[src/rtl/ela_field_source_if.sv]
// Pixel-source bus: row request, frame-memory read port and pixel stream.
interface ela_field_source_if;
    logic       req;
    logic       mem_rd;
    logic [9:0] mem_addr;
    logic [7:0] mem_data;
    logic [7:0] pix_data;
    logic       pix_valid;
    logic       row_done;
    logic       field_done;
    logic       ovr;

    // Row server side
    modport master (
        input  req, mem_data,
        output mem_rd, mem_addr, pix_data, pix_valid, row_done, field_done, ovr
    );

    // Requester / memory side
    modport slave (
        output req, mem_data,
        input  mem_rd, mem_addr, pix_data, pix_valid, row_done, field_done, ovr
    );
endinterface

[src/rtl/ela_field_source.sv]
// Field row server: on each req, reads one frame row (even or odd rows only)
// from memory and streams it as one pixel per cycle.
module ela_field_source #(
    parameter int WIDTH     = 32,
    parameter int ROWS      = 31,
    parameter int FIELD_ODD = 0
) (
    input  logic                   clk,
    input  logic                   rst,
    ela_field_source_if.master     bus
);
    localparam int NROWS = (ROWS - FIELD_ODD + 1) / 2;
    localparam int AW    = 10;
    localparam int CW    = (WIDTH > 1) ? $clog2(WIDTH) : 1;
    localparam int FW    = (NROWS > 1) ? $clog2(NROWS) : 1;

    typedef enum logic [1:0] {IDLE, FETCH, DRAIN, DONE} state_t;

    state_t          state, state_n;
    logic [FW-1:0]   fr, fr_n;
    logic [CW-1:0]   col, col_n, col_inc;
    logic            rd_n, row_done_n, rd_d1;
    logic [AW-1:0]   addr_n, row_base;

    // Start address of the frame row backing field row fr
    assign row_base = (AW'(fr) * AW'(2) + AW'(FIELD_ODD)) * AW'(WIDTH);
    assign col_inc  = col + CW'(1);

    // Next state; mem_rd/mem_addr are computed one cycle ahead so they register cleanly
    always_comb begin
        state_n    = state;
        fr_n       = fr;
        col_n      = col;
        rd_n       = 1'b0;
        addr_n     = bus.mem_addr;
        row_done_n = 1'b0;
        case (state)
            IDLE: begin
                if (bus.req) begin
                    state_n = FETCH;
                    col_n   = '0;
                    rd_n    = 1'b1;
                    addr_n  = row_base;
                end
            end
            FETCH: begin
                if (col == CW'(WIDTH - 1)) begin
                    state_n = DRAIN;
                    col_n   = '0;
                end else begin
                    col_n  = col_inc;
                    rd_n   = 1'b1;
                    addr_n = row_base + AW'(col_inc);
                end
            end
            DRAIN: begin
                // Two cycles: last read returns, then lands in pix_data
                if (col == CW'(1)) begin
                    row_done_n = 1'b1;
                    col_n      = '0;
                    if (fr == FW'(NROWS - 1)) begin
                        state_n = DONE;
                    end else begin
                        state_n = IDLE;
                        fr_n    = fr + FW'(1);
                    end
                end else begin
                    col_n = col_inc;
                end
            end
            default: ;
        endcase
    end

    // Control state and registered bus outputs; reset abandons any row in flight
    always_ff @(posedge clk) begin
        if (rst) begin
            state          <= IDLE;
            fr             <= '0;
            col            <= '0;
            rd_d1          <= 1'b0;
            bus.mem_rd     <= 1'b0;
            bus.mem_addr   <= '0;
            bus.pix_data   <= '0;
            bus.pix_valid  <= 1'b0;
            bus.row_done   <= 1'b0;
            bus.field_done <= 1'b0;
            bus.ovr        <= 1'b0;
        end else begin
            state          <= state_n;
            fr             <= fr_n;
            col            <= col_n;
            bus.mem_rd     <= rd_n;
            bus.mem_addr   <= addr_n;
            bus.row_done   <= row_done_n;
            // Read data arrives the cycle after the strobe; register it with its qualifier
            rd_d1          <= bus.mem_rd;
            bus.pix_valid  <= rd_d1;
            bus.pix_data   <= rd_d1 ? bus.mem_data : 8'h00;
            bus.field_done <= bus.field_done | (state == DONE);
            bus.ovr        <= bus.ovr | (bus.req && state != IDLE);
        end
    end
endmodule
[src/flat_wrapper.sv]
// flat-port wrapper written by rule: the top's interface ports become plain ports
module ela_field_source_flat 
#(
    parameter int WIDTH     = 32,
    parameter int ROWS      = 31,
    parameter int FIELD_ODD = 0
)
  (clk, rst, bus_req, bus_mem_data, bus_mem_rd, bus_mem_addr, bus_pix_data, bus_pix_valid, bus_row_done, bus_field_done, bus_ovr);
  ela_field_source_if bus_i ();
  input  logic clk;
  input  logic rst;
  input wire logic [$bits(bus_i.req)-1:0] bus_req;
  input wire logic [$bits(bus_i.mem_data)-1:0] bus_mem_data;
  output wire logic [$bits(bus_i.mem_rd)-1:0] bus_mem_rd;
  output wire logic [$bits(bus_i.mem_addr)-1:0] bus_mem_addr;
  output wire logic [$bits(bus_i.pix_data)-1:0] bus_pix_data;
  output wire logic [$bits(bus_i.pix_valid)-1:0] bus_pix_valid;
  output wire logic [$bits(bus_i.row_done)-1:0] bus_row_done;
  output wire logic [$bits(bus_i.field_done)-1:0] bus_field_done;
  output wire logic [$bits(bus_i.ovr)-1:0] bus_ovr;
  assign bus_i.req = bus_req;
  assign bus_i.mem_data = bus_mem_data;
  assign bus_mem_rd = bus_i.mem_rd;
  assign bus_mem_addr = bus_i.mem_addr;
  assign bus_pix_data = bus_i.pix_data;
  assign bus_pix_valid = bus_i.pix_valid;
  assign bus_row_done = bus_i.row_done;
  assign bus_field_done = bus_i.field_done;
  assign bus_ovr = bus_i.ovr;
  ela_field_source #(.WIDTH(WIDTH), .ROWS(ROWS), .FIELD_ODD(FIELD_ODD)) u_core (.clk(clk), .rst(rst), .bus(bus_i));
endmodule
[config.mk]
export PLATFORM = asap7
export DESIGN_NAME = ela_field_source_flat
export DESIGN_NICKNAME = d
export VERILOG_FILES = /design/src/rtl/ela_field_source_if.sv /design/src/rtl/ela_field_source.sv /design/src/flat_wrapper.sv
export SDC_FILE = /design/constraint.sdc
export NUM_CORES = 1
export LEC_CHECK = 0
export BUFFER_PORTS_ARGS = -buffer_cell BUFx2_ASAP7_75t_R
export CORE_MARGIN = 1.2
export CORE_UTILIZATION = 30
export CORNER = BC
export CTS_CLUSTER_DIAMETER = 20
export CTS_CLUSTER_SIZE = 14
export DETAILED_ROUTE_END_ITERATION = 8
export PLACE_DENSITY = 0.54
export SYNTH_ARGS = -nofsm -noshare
export SYNTH_HDL_FRONTEND = slang
export SYNTH_SLANG_ARGS = --single-unit
[constraint.sdc]
# times in ps, capacitances in fF
create_clock -name clk -period 189 [get_ports clk]
set_input_delay 47.25 -clock clk [delete_from_list [all_inputs] [get_ports clk]]
set_output_delay 47.25 -clock clk [all_outputs]
set_load 1 [all_outputs]
==> results of run 1 <==
-- cells by family after synthesis --
| kind of cell | after synthesis |
|---|---|
| xor+xnor | 3 |
| compound gates | 36 |
| buf+inv | 48 |
| flops | 34 |
| other cells | 1 |
| simple gates | 62 |
-- state kept, by name, summed over array words and instances (netlist names) --
signal / flops
u_core.rd_d1: 1
u_core.state: 2
u_core.bus.pix_valid: 1
u_core.bus.pix_data: 8
u_core.bus.ovr: 1
u_core.bus.row_done: 1
u_core.bus.field_done: 1
u_core.bus.mem_addr: 9
u_core.col: 5
u_core.bus.mem_rd: 1
u_core.fr: 4
-- placed cells by master (no fill, tap or decap), types with 2 or more instances in the layout --
cell type  netlist  final
OA21x2          12     12
OR2x2            4      4
AND3x1           6      6
AND2x4           3      3
AOI21x1          2      2
OAI22x1          3      3
BUFx2            5     37
NOR3x1           2      2
NOR2x1           8      8
INVx1           36     36
AOI211x1         2      2
BUFx24           0      2
OR3x1            2      2
OR4x1            5      5
OA211x2          6      6
BUFx3            0     17
XOR2x2           2      2
NAND2x1          9      9
AO21x1           4      4
AO221x1          2      2
DFFHQNx1        34     34
AND2x2          16     16
AND4x1           4      4
-- power groups by stage --
stage / sequential [W] / clock (W) / combinational [W]
final: 0.000282 / 0.000284 / 0.0000630
after global routing: 0.000282 / 0.000298 / 0.0000667
after CTS: 0.000282 / 0.000289 / 0.0000638
after detailed placement: 0.000292 / 0 / 0.0000637
after global placement: 0.000292 / 0 / 0.0000635
after floorplan: 0.000291 / 0 / 0.0000489
-- metrics by stage --
step	instance area (um^2)	hold WS, ps	setup slack, ps	power (W)
6_report	29.6	18.0	18.9	0.000629
5_1_grt	29.6	13.8	14.4	0.000647
4_1_cts	29.6	16.9	18.9	0.000634
3_5_place_dp	28.2	36.4	17.4	0.000356
3_3_place_gp	28.2	36.8	19.0	0.000356
2_1_floorplan	23.9	35.3	8.63	0.000340
-- routing by layer --
layer | vias up | global-route usage [%]
M4 | 15 | 1.88
M1 | 680 | -
M3 | 75 | 6.68
M7 | - | 0
M2 | 814 | 10.9
M5 | 0 | 1.85
M6 | 0 | 0
-- worst max-delay path, delay by kind of cell, from the launching register on --
family	cells	cell delay, ps
buffers and inverters	1	18
flip-flops	1	50
AND/OR/NAND/NOR	3	77
AO/OA/AOI/OAI	1	18
-- final cells by class --
class	count	area, um^2	area share [%]
Clock buffer	7	1.24	4.19
Clock inverter	1	0.0729	0.247
Sequential cell	34	9.91	33.5
Tie cell	1	0.0437	0.148
Tap cell	64	1.87	6.31
Inverter	36	1.57	5.33
Timing Repair Buffer	49	3.82	12.9
Multi-Input combinational cell	101	11.0	37.3
-- worst paths after layout --
path,from,to,cells after the start
max,u_core.col[2],u_core.fr[3],5
min reg2reg,u_core.bus.mem_rd,u_core.rd_d1,1
min,bus_mem_data[7],u_core.bus.pix_data[7],2
max reg2reg,u_core.col[2],u_core.fr[3],5
==> metrics.md, run 1 <==
| Metric | Value |
|---|---|
| Antenna Nets Post-Route | `0` |
| Final setup viols | `0` |
| H-tree levels | `2` |
| Unique masters post-synth | `33` |
| Slew @ Worst Pin | `53.9 ps` |
| Layout fillers | `365` |
| DP Cell Count | `285` |
| WP data arrival | `202 ps` |
| CP required | `221 ps` |
| Post-cts hold buffer count | `0` |
| Vias per inst | `5.41` |
| Clock network power share | `45.2%` |
| Fin util | `38.6%` |
| Net Count, Synth | `195` |
| Vias in the first global route | `1385` |
| Combinational share of power | `10.0%` |
| Chip Width | `11.3 um` |
| Xor/xnor share of the synthesized area | `2.01%` |
| Clk Latency, worst-skew pair | `39 ps` |
| Post-synth top area cell | `DFFHQNx1` |
| Most frequent cell after synthesis | `INVx1` |
| RSZ-0062 raised after global routing | `false` |
| Syn Area/Cell | `0.130 um^2` |
| Reg clk slew, reported paths | `26 ps` |
| Worst IR Drop VDD | `6.68 mV` |
| Sw frac | `22.5%` |
| Initial Util | `31.2%` |
| Status | `complete, no violations` |
| Synthesized cell area | `23.9 um^2` |
| Largest net degree at the start of global routing | `15` |
| CTS tree | `built` |
| TritonCTS buffer count | `5` |
| Worst-case clock skew | `3.22 ps` |
| Total GRT Usage | `4.31%` |
| M4 WL | `41 um` |
| PostCTS Resize Cnt | `0` |
| Crit Path Class | `reg2reg` |
| Max stage delay cell, worst path | `DFFHQNx1` |
| Sink Count | `34` |
| Fin crit share | `90.0%` |
| PD cells | `21300 mW/mm^2` |
| Max Clock Freq | `5.88 GHz` |
| Top routing layer used | `M5` |
| Layout Nets | `239` |
| CP endpoint kind | `flop` |
| CORE AREA | `76.5 um^2` |
| Mapped Cells | `184` |
| HP Class | `in2reg` |
| Routed WL | `438 um` |
| Share of cells above drive strength 1 | `45.9%` |
| HPWL Detailed | `338 um` |
| Total iterations of the first detailed-routing run | `2` |
| CP Max Fanout | `5` |
| Std-Cell Rows | `32` |
| Final Wtd Congestion | `0.495` |
| Most area-consuming cells after synthesis | `DFFHQNx1 41%, INVx1 6.6%, AND2x2 5.9%` |
| Residual DRC | `0` |
| Max-cap violations | `0` |
| Die H | `11.3 um` |
| Post-synth top area share | `41.5%` |
| Fin. Hold Viols | `0` |
| Synth-to-Final Area Change | `23.6%` |
| Max-slew violations | `0` |
| Simple-gate area share of the yosys netlist | `25.1%` |
| Die Area | `128 um^2` |
| Sw Pwr | `0.000142 W` |
| Ports | `34` |
| Internal power | `0.000487 W` |
| Asr flop ratio synth | `0%` |
| Post-CTS setup buffer count | `0` |
| Deepest clock path buffer count | `2` |
| Finished Layout Cells | `293` |
| DRT M2 WL | `210 um` |
| Seq pwr share | `44.8%` |
| Post-synthesis compound-gate area fraction | `19.0%` |
| Top cells by count, synth | `36 x INVx1, 34 x DFFHQNx1, 16 x AND2x2, 12 x OA21x2, 9 x NAND2x1` |
| # port buffers | `32` |
| M3 WL | `171 um` |
| Worst rel slew slack | `83.2%` |
| GR Overflow Total | `0` |
| Post-synthesis sequential area ratio | `41.5%` |
| First-pass GRT wire length | `679 um` |
| Max incr delay on CP | `50 ps` |
| Final setup TNS | `0 ps` |
| Initial DRC count | `24` |
| Synth warn | `1` |
| Diodes inserted | `0` |
| Period minus WS final | `170 ps` |
| Adder-Cell Fraction of Synth Area | `0%` |
| CP Cell Sequence | `BUFx3 -> AND3x1 -> AND4x1 -> AND5x1 -> OA21x2` |
| R2R Setup Slk | `19 ps` |
| Total number of vias | `1584` |
| Clock root cell | `BUFx2` |
| Ys flop type | `DFFHQNx1` |
| DR WL/cell | `1.49 um` |
| Largest family of logic cells by synthesized area | `simple AND/OR/NAND/NOR gates` |
| Leak | `19.1 nW` |
| Seq cells post-synth | `34` |
| Worst Setup Start Kind | `flop` |
(Power assumes the default switching activity.)
==> run 2, diff against run 1 <==
--- a/config.mk
+++ b/config.mk
@@ -6,13 +6,15 @@
 export NUM_CORES = 1
 export LEC_CHECK = 0
 export BUFFER_PORTS_ARGS = -buffer_cell BUFx2_ASAP7_75t_R
+export CELL_PAD_IN_SITES_DETAIL_PLACEMENT = 2
+export CELL_PAD_IN_SITES_GLOBAL_PLACEMENT = 2
 export CORE_MARGIN = 1.2
 export CORE_UTILIZATION = 30
 export CORNER = BC
 export CTS_CLUSTER_DIAMETER = 20
 export CTS_CLUSTER_SIZE = 14
 export DETAILED_ROUTE_END_ITERATION = 8
-export PLACE_DENSITY = 0.54
+export PLACE_DENSITY = 0.74
 export SYNTH_ARGS = -nofsm -noshare
 export SYNTH_HDL_FRONTEND = slang
 export SYNTH_SLANG_ARGS = --single-unit
==> run 2 against run 1 <==
Cell area is 0.49% higher; sequential power about the same; first-iteration DRC count rose by 21%; critical endpoint is now u_core.bus.mem_addr[9]; largest power group unchanged.
==> metrics.md, run 2 (same netlist as run 1, synthesis figures left out) <==
| Metric | Value |
|---|---|
| Worst hold stages | `2 (unchanged)` |
| Fin util | `38.8% (+0.19 points)` |
| Fin. Hold Viols | `0 (unchanged)` |
| Total GRT Usage | `4.97% (+0.66 points)` |
| Commonest non-fill, non-tap cell in the layout | `BUFx2` |
| CP endpoint kind | `flop` |
| Initial Util | `31.2% (unchanged)` |
| Vias in the first global route | `1666 (+20%)` |
| Reg area | `9.91 um^2 (unchanged)` |
| R2R Path End | `u_core.bus.mem_addr[9]` |
| Top reg by flops | `u_core.bus.mem_addr` |
| Std-Cell Rows | `32 (unchanged)` |
| Post-cts hold buffer count | `0 (unchanged)` |
| DR WL/cell | `1.70 um (+14%)` |
| Finished Layout Cells | `294 (+0.34%)` |
| Seq pwr share | `44.5% (-0.3 points)` |
| Reg clk slew, reported paths | `28 ps (about the same)` |
| CP Launch Point | `u_core.col[2]` |
| WP data arrival | `209 ps (+7 ps)` |
| Clk Latency, worst-skew pair | `40 ps (about the same)` |
| Clock root cell | `BUFx2` |
| FF-to-FF Start | `u_core.col[2]` |
| Internal power | `0.000488 W (about the same)` |
| Worst IR Drop VDD | `5.94 mV (-11%)` |
| Total iterations of the first detailed-routing run | `2 (unchanged)` |
| Multi-input combinational cell area | `11.0 um^2 (unchanged)` |
| Max-cap violations | `0 (unchanged)` |
| TritonCTS buffer count | `5 (unchanged)` |
| Final Wtd Congestion | `0.494 (about the same)` |
| Combinational share of power | `10.2% (+0.2 points)` |
| R2R Setup Slk | `12 ps (-7 ps)` |
| Routed WL | `500 um (+14%)` |
| Post-CTS setup buffer count | `0 (unchanged)` |
| Sink Count | `34 (unchanged)` |
| Clock network power share | `45.3% (about the same)` |
| HPWL Detailed | `392 um (+16%)` |
| Die Area | `128 um^2 (unchanged)` |
| HP Start | `bus_mem_data[2]` |
| Crit Path Class | `reg2reg` |
| Share of cells above drive strength 1 | `46.1% (+0.24 points)` |
| Sw Pwr | `0.000144 W (+1.7%)` |
| Worst-case clock skew | `3.36 ps (+0.149 ps)` |
| CTS tree | `built` |
| Biggest regs | `u_core.bus.mem_addr x9, u_core.bus.pix_data x8, u_core.col x5` |
| Final setup TNS | `0 ps (unchanged)` |
| CORE AREA | `76.5 um^2 (unchanged)` |
| Antenna Nets Post-Route | `0 (unchanged)` |
| CP required | `221 ps (about the same)` |
| Worst reg-to-reg path cell count | `4 (-1)` |
| Max-slew violations | `0 (unchanged)` |
| Total number of vias | `1697 (+7.1%)` |
| Largest net degree at the start of global routing | `15 (unchanged)` |
| Fin crit share | `93.8% (+3.9 points)` |
| Worst Setup Start Kind | `flop` |
| Diodes inserted | `0 (unchanged)` |
| Worst Hold End | `u_core.bus.pix_data[2]` |
| First-pass GRT wire length | `780 um (+15%)` |
| GR Overflow Total | `0 (unchanged)` |
| Deepest clock path buffer count | `2 (unchanged)` |
| Max reg flops | `9 (unchanged)` |
| # port buffers | `32 (unchanged)` |
| Initial DRC count | `29 (+21%)` |
| Synth-to-Final Area Change | `24.2%` |
| PostCTS Resize Cnt | `0 (unchanged)` |
| DP Cell Count | `286 (+0.35%)` |
| Layout Nets | `240 (+0.42%)` |
| Slew @ Worst Pin | `53.1 ps (-0.823 ps)` |
| Chip Width | `11.3 um (unchanged)` |
| Vias per inst | `5.77 (+6.8%)` |
| Residual DRC | `0 (unchanged)` |
| Worst rel slew slack | `83.4% (+0.26 points)` |
| Status | `complete, no violations` |
| Period minus WS final | `177 ps (+7.29 ps)` |
| Die H | `11.3 um (unchanged)` |
| HP Class | `in2reg` |
| H-tree levels | `2 (unchanged)` |
| Most frequent cells in the layout | `37 x BUFx2, 36 x INVx1, 34 x DFFHQNx1, 17 x BUFx3, 16 x AND2x2` |
| Leak | `19.4 nW (+1.6%)` |
| CP Max Fanout | `14 (+9)` |
| RSZ-0062 raised after global routing | `false` |
| Sw frac | `22.8% (+0.28 points)` |
| Max Clock Freq | `5.64 GHz (-4.1%)` |
| PD cells | `21300 mW/mm^2 (about the same)` |
| Final setup viols | `0 (unchanged)` |
| Layout fillers | `462 (+27%)` |
| Ports | `34 (unchanged)` |
run 2: cell types whose count changed in the layout (fill, tap and decap cells not counted):
cell	delta
BUFx6f	+1
run 2: cell type report:
class	count	area share [%]
well taps	64	6.28
inverters	36	5.30
tie cells	1	0.147
multi-input cells	101	37.1
clock inverters	1	0.245
flip-flops and latches	34	33.4
repair buffers	50	13.4
clock buffers	7	4.17
run 2: per-stage QoR:
step / instance area, um^2 / hold slack, ps / setup slack, ps / power (W)
final: 29.7 / 17.6 / 11.6 / 0.000632
after global routing: 29.7 / 14.4 / 7.50 / 0.000647
after global placement: 28.4 / 36.5 / 12.8 / 0.000356
after detailed placement: 28.4 / 36.7 / 11.4 / 0.000357
after CTS: 29.7 / 16.0 / 12.7 / 0.000638
after floorplan: 23.9 / 35.3 / 8.63 / 0.000340
run 2: power groups by stage:
stage / Combinational [W] / Clock [W] / Sequential, W
3_5_place_dp: 0.0000651 / 0 / 0.000292
3_3_place_gp: 0.0000647 / 0 / 0.000292
6_report: 0.0000646 / 0.000286 / 0.000281
5_1_grt: 0.0000683 / 0.000297 / 0.000281
4_1_cts: 0.0000654 / 0.000291 / 0.000281
2_1_floorplan: 0.0000489 / 0 / 0.000291
run 2: worst max-delay path, cell delays in order, from the launching register on:
cell and delay (ps):
DFFHQNx1 54, OR4x1 35, OA221x2 43, NAND2x1 14, OA211x2 21
run 2: worst max path at each step:
stage / to / slack (ps) / cells past startpoint
6_report: u_core.bus.mem_addr[9] / 12 / 4
5_1_grt: u_core.bus.mem_addr[9] / 7 / 4
4_1_cts: u_core.bus.mem_addr[4] / 13 / 4
3_5_place_dp: u_core.bus.mem_addr[0] / 11 / 4
3_3_place_gp: u_core.bus.mem_addr[2] / 13 / 4
2_1_floorplan: u_core.bus.mem_addr[0] / 9 / 6
run 2: metal layers:
metal  vias to the layer above  routed length [um]  global-route usage, %
M1                         682                   -                      -
M2                         935                 233                   11.5
M3                          65                 215                   8.96
M4                          15                  35                   1.98
M5                           0                  16                   1.95
M6                           0                   0                      0
M7                           -                   0                      0
==> run 3, diff against run 2 <==
--- a/config.mk
+++ b/config.mk
@@ -8,10 +8,10 @@
 export BUFFER_PORTS_ARGS = -buffer_cell BUFx2_ASAP7_75t_R
 export CELL_PAD_IN_SITES_DETAIL_PLACEMENT = 2
 export CELL_PAD_IN_SITES_GLOBAL_PLACEMENT = 2
-export CORE_MARGIN = 1.2
+export CORE_MARGIN = 2.5
 export CORE_UTILIZATION = 30
 export CORNER = BC
-export CTS_CLUSTER_DIAMETER = 20
+export CTS_CLUSTER_DIAMETER = 50
 export CTS_CLUSTER_SIZE = 14
 export DETAILED_ROUTE_END_ITERATION = 8
 export PLACE_DENSITY = 0.74
==> run 3 against run 2 <==
Clock skew up 0.67 ps; routed wire length up 8.6%; worst hold slack worse by 1.9 ps; first-iteration DRC count down 6.9%; total power down 0.32%; register-to-register slack better by 2 ps; utilization up 0.15 points; clock power about the same.
==> metrics.md, run 3 (same netlist as run 1, synthesis figures left out) <==
| Metric | Value |
|---|---|
| Status | `complete, no violations` |
| Worst Setup Start Kind | `flop` |
| Max Clock Freq | `5.72 GHz (+1.4%)` |
| Total iterations of the first detailed-routing run | `3 (+1)` |
| Final setup TNS | `0 ps (unchanged)` |
| Total GRT Usage | `3.51% (-1.5 points)` |
| HP Class | `in2reg` |
| CP endpoint kind | `flop` |
| Worst rel slew slack | `83.3% (-0.091 points)` |
| Post-cts hold buffer count | `0 (unchanged)` |
| RSZ-0062 raised after global routing | `false` |
| Post-CTS setup buffer count | `0 (unchanged)` |
| Routed WL | `543 um (+8.6%)` |
| Vias in the first global route | `1661 (-0.30%)` |
| Ports | `34 (unchanged)` |
| Final Wtd Congestion | `0.507 (+2.5%)` |
| Sink Count | `34 (unchanged)` |
| Deepest clock path buffer count | `2 (unchanged)` |
| Commonest non-fill, non-tap cell in the layout | `BUFx2` |
| WP data arrival | `206 ps (-3 ps)` |
| GR Overflow Total | `0 (unchanged)` |
| Die H | `13.9 um (+23%)` |
| TritonCTS buffer count | `5 (unchanged)` |
| CORE AREA | `76.5 um^2 (unchanged)` |
| Post-DP Area | `28.5 um^2 (+0.41%)` |
| Top reg by flops | `u_core.bus.mem_addr` |
| Worst-case clock skew | `4.04 ps (+0.673 ps)` |
| Largest net degree at the start of global routing | `15 (unchanged)` |
| CP Cell Sequence | `OR4x1 -> OA221x2 -> OAI22x1 -> AND2x4` |
| Chip Width | `13.9 um (+23%)` |
| CP Max Fanout | `14 (unchanged)` |
| H-tree levels | `2 (unchanged)` |
| Final setup viols | `0 (unchanged)` |
| Initial DRC count | `27 (-6.9%)` |
| Synth-to-Final Area Change | `24.7%` |
| Share of cells above drive strength 1 | `46.6% (+0.46 points)` |
| Max incr delay on CP | `52 ps (-2 ps)` |
| Max-cap violations | `0 (unchanged)` |
| Slew @ Worst Pin | `53.4 ps (+0.291 ps)` |
| CP required | `220 ps (about the same)` |
| Initial Util | `31.2% (unchanged)` |
| First-pass GRT wire length | `859 um (+10%)` |
| Period minus WS final | `175 ps (-2.49 ps)` |
| Std-Cell Rows | `32 (unchanged)` |
| Max reg flops | `9 (unchanged)` |
| Leak | `19.5 nW (+0.34%)` |
| Max-slew violations | `0 (unchanged)` |
| Design Area, Final | `29.8 um^2 (+0.39%)` |
| Fin. Hold Viols | `0 (unchanged)` |
| Clk Latency, worst-skew pair | `40 ps (about the same)` |
| # port buffers | `32 (unchanged)` |
| Reg clk slew, reported paths | `27 ps (about the same)` |
| HPWL Detailed | `450 um (+15%)` |
| Worst IR Drop VDD | `6.84 mV (+15%)` |
| Die Area | `194 um^2 (+51%)` |
| Vias per inst | `5.48 (-5.0%)` |
| Most frequent cells in the layout | `37 x BUFx2, 36 x INVx1, 34 x DFFHQNx1, 20 x BUFx3, 16 x AND2x2` |
| Diodes inserted | `0 (unchanged)` |
| CTS tree | `built` |
| Residual DRC | `0 (unchanged)` |
| Layout Nets | `242 (+0.83%)` |
| Max stage delay cell, worst path | `DFFHQNx1` |
| Antenna Nets Post-Route | `0 (unchanged)` |
| Biggest regs | `u_core.bus.mem_addr x9, u_core.bus.pix_data x8, u_core.col x5` |
| PD cells | `21100 mW/mm^2 (-0.71%)` |
| Clock root cell | `BUFx2` |
| Setup WS post-layout | `14.1 ps (+2.49 ps)` |
| Fin util | `39.0% (+0.15 points)` |
| DR WL/cell | `1.83 um (+7.9%)` |
| PostCTS Resize Cnt | `0 (unchanged)` |
| Fin crit share | `92.5% (-1.3 points)` |
| Hold Slack | `15.7 ps (-1.86 ps)` |
| Crit Path Class | `reg2reg` |
| Setup WS pre-CTS | `13.5 ps (+2.06 ps)` |
| Total number of vias | `1623 (-4.4%)` |
-- run 3: power breakdown --
part	internal (W)	leakage, nW	switching [W]
Sequential	0.000278	5.57	0.00000332
Clock	0.000179	1.18	0.000105
Combinational	0.0000314	12.7	0.0000338
Total	0.000488	19.5	0.000142
-- run 3: per-layer routing --
metal	vias to the layer above	global-route usage, %	routed length, um
M1	686	-	-
M2	870	7.41	232
M3	49	6.67	247
M4	18	1.91	46
M5	0	1.14	16
M6	0	0	0
M7	-	0	0
-- run 3: worst max-delay path: cells and delay by family, from the launching register on --
kind / cells / cell delay [ps]
flip-flops: 1 / 52
AO/OA/AOI/OAI: 2 / 60
AND/OR/NAND/NOR: 2 / 50
-- run 3: layout make-up --
class / instances / area, um^2
Tap cell: 64 / 1.87
Tie cell: 1 / 0.0437
Clock buffer: 7 / 1.24
Inverter: 36 / 1.57
Timing Repair Buffer: 52 / 4.08
Clock inverter: 1 / 0.0729
Sequential cell: 34 / 9.91
Fill cell: 460 / 46.7
Multi-Input combinational cell: 101 / 11.0
-- run 3: stage by stage --
| step | power, W | instances |
|---|---|---|
| 6_report | 0.000630 | 296 |
| 5_1_grt | 0.000648 | 296 |
| 4_1_cts | 0.000636 | 296 |
| 3_5_place_dp | 0.000358 | 288 |
| 3_3_place_gp | 0.000358 | 288 |
| 2_1_floorplan | 0.000340 | 184 |
-- run 3: worst paths after layout --
check | start | endpoint | slack (ps) | depth (start not counted)
setup / recovery | u_core.col[2] | u_core.bus.mem_addr[0] | 14 | 4
hold / removal | rst | u_core.rd_d1 | 16 | 2
setup reg to reg | u_core.col[2] | u_core.bus.mem_addr[0] | 14 | 4
hold reg to reg | u_core.bus.field_done | u_core.bus.field_done | 37 | 1
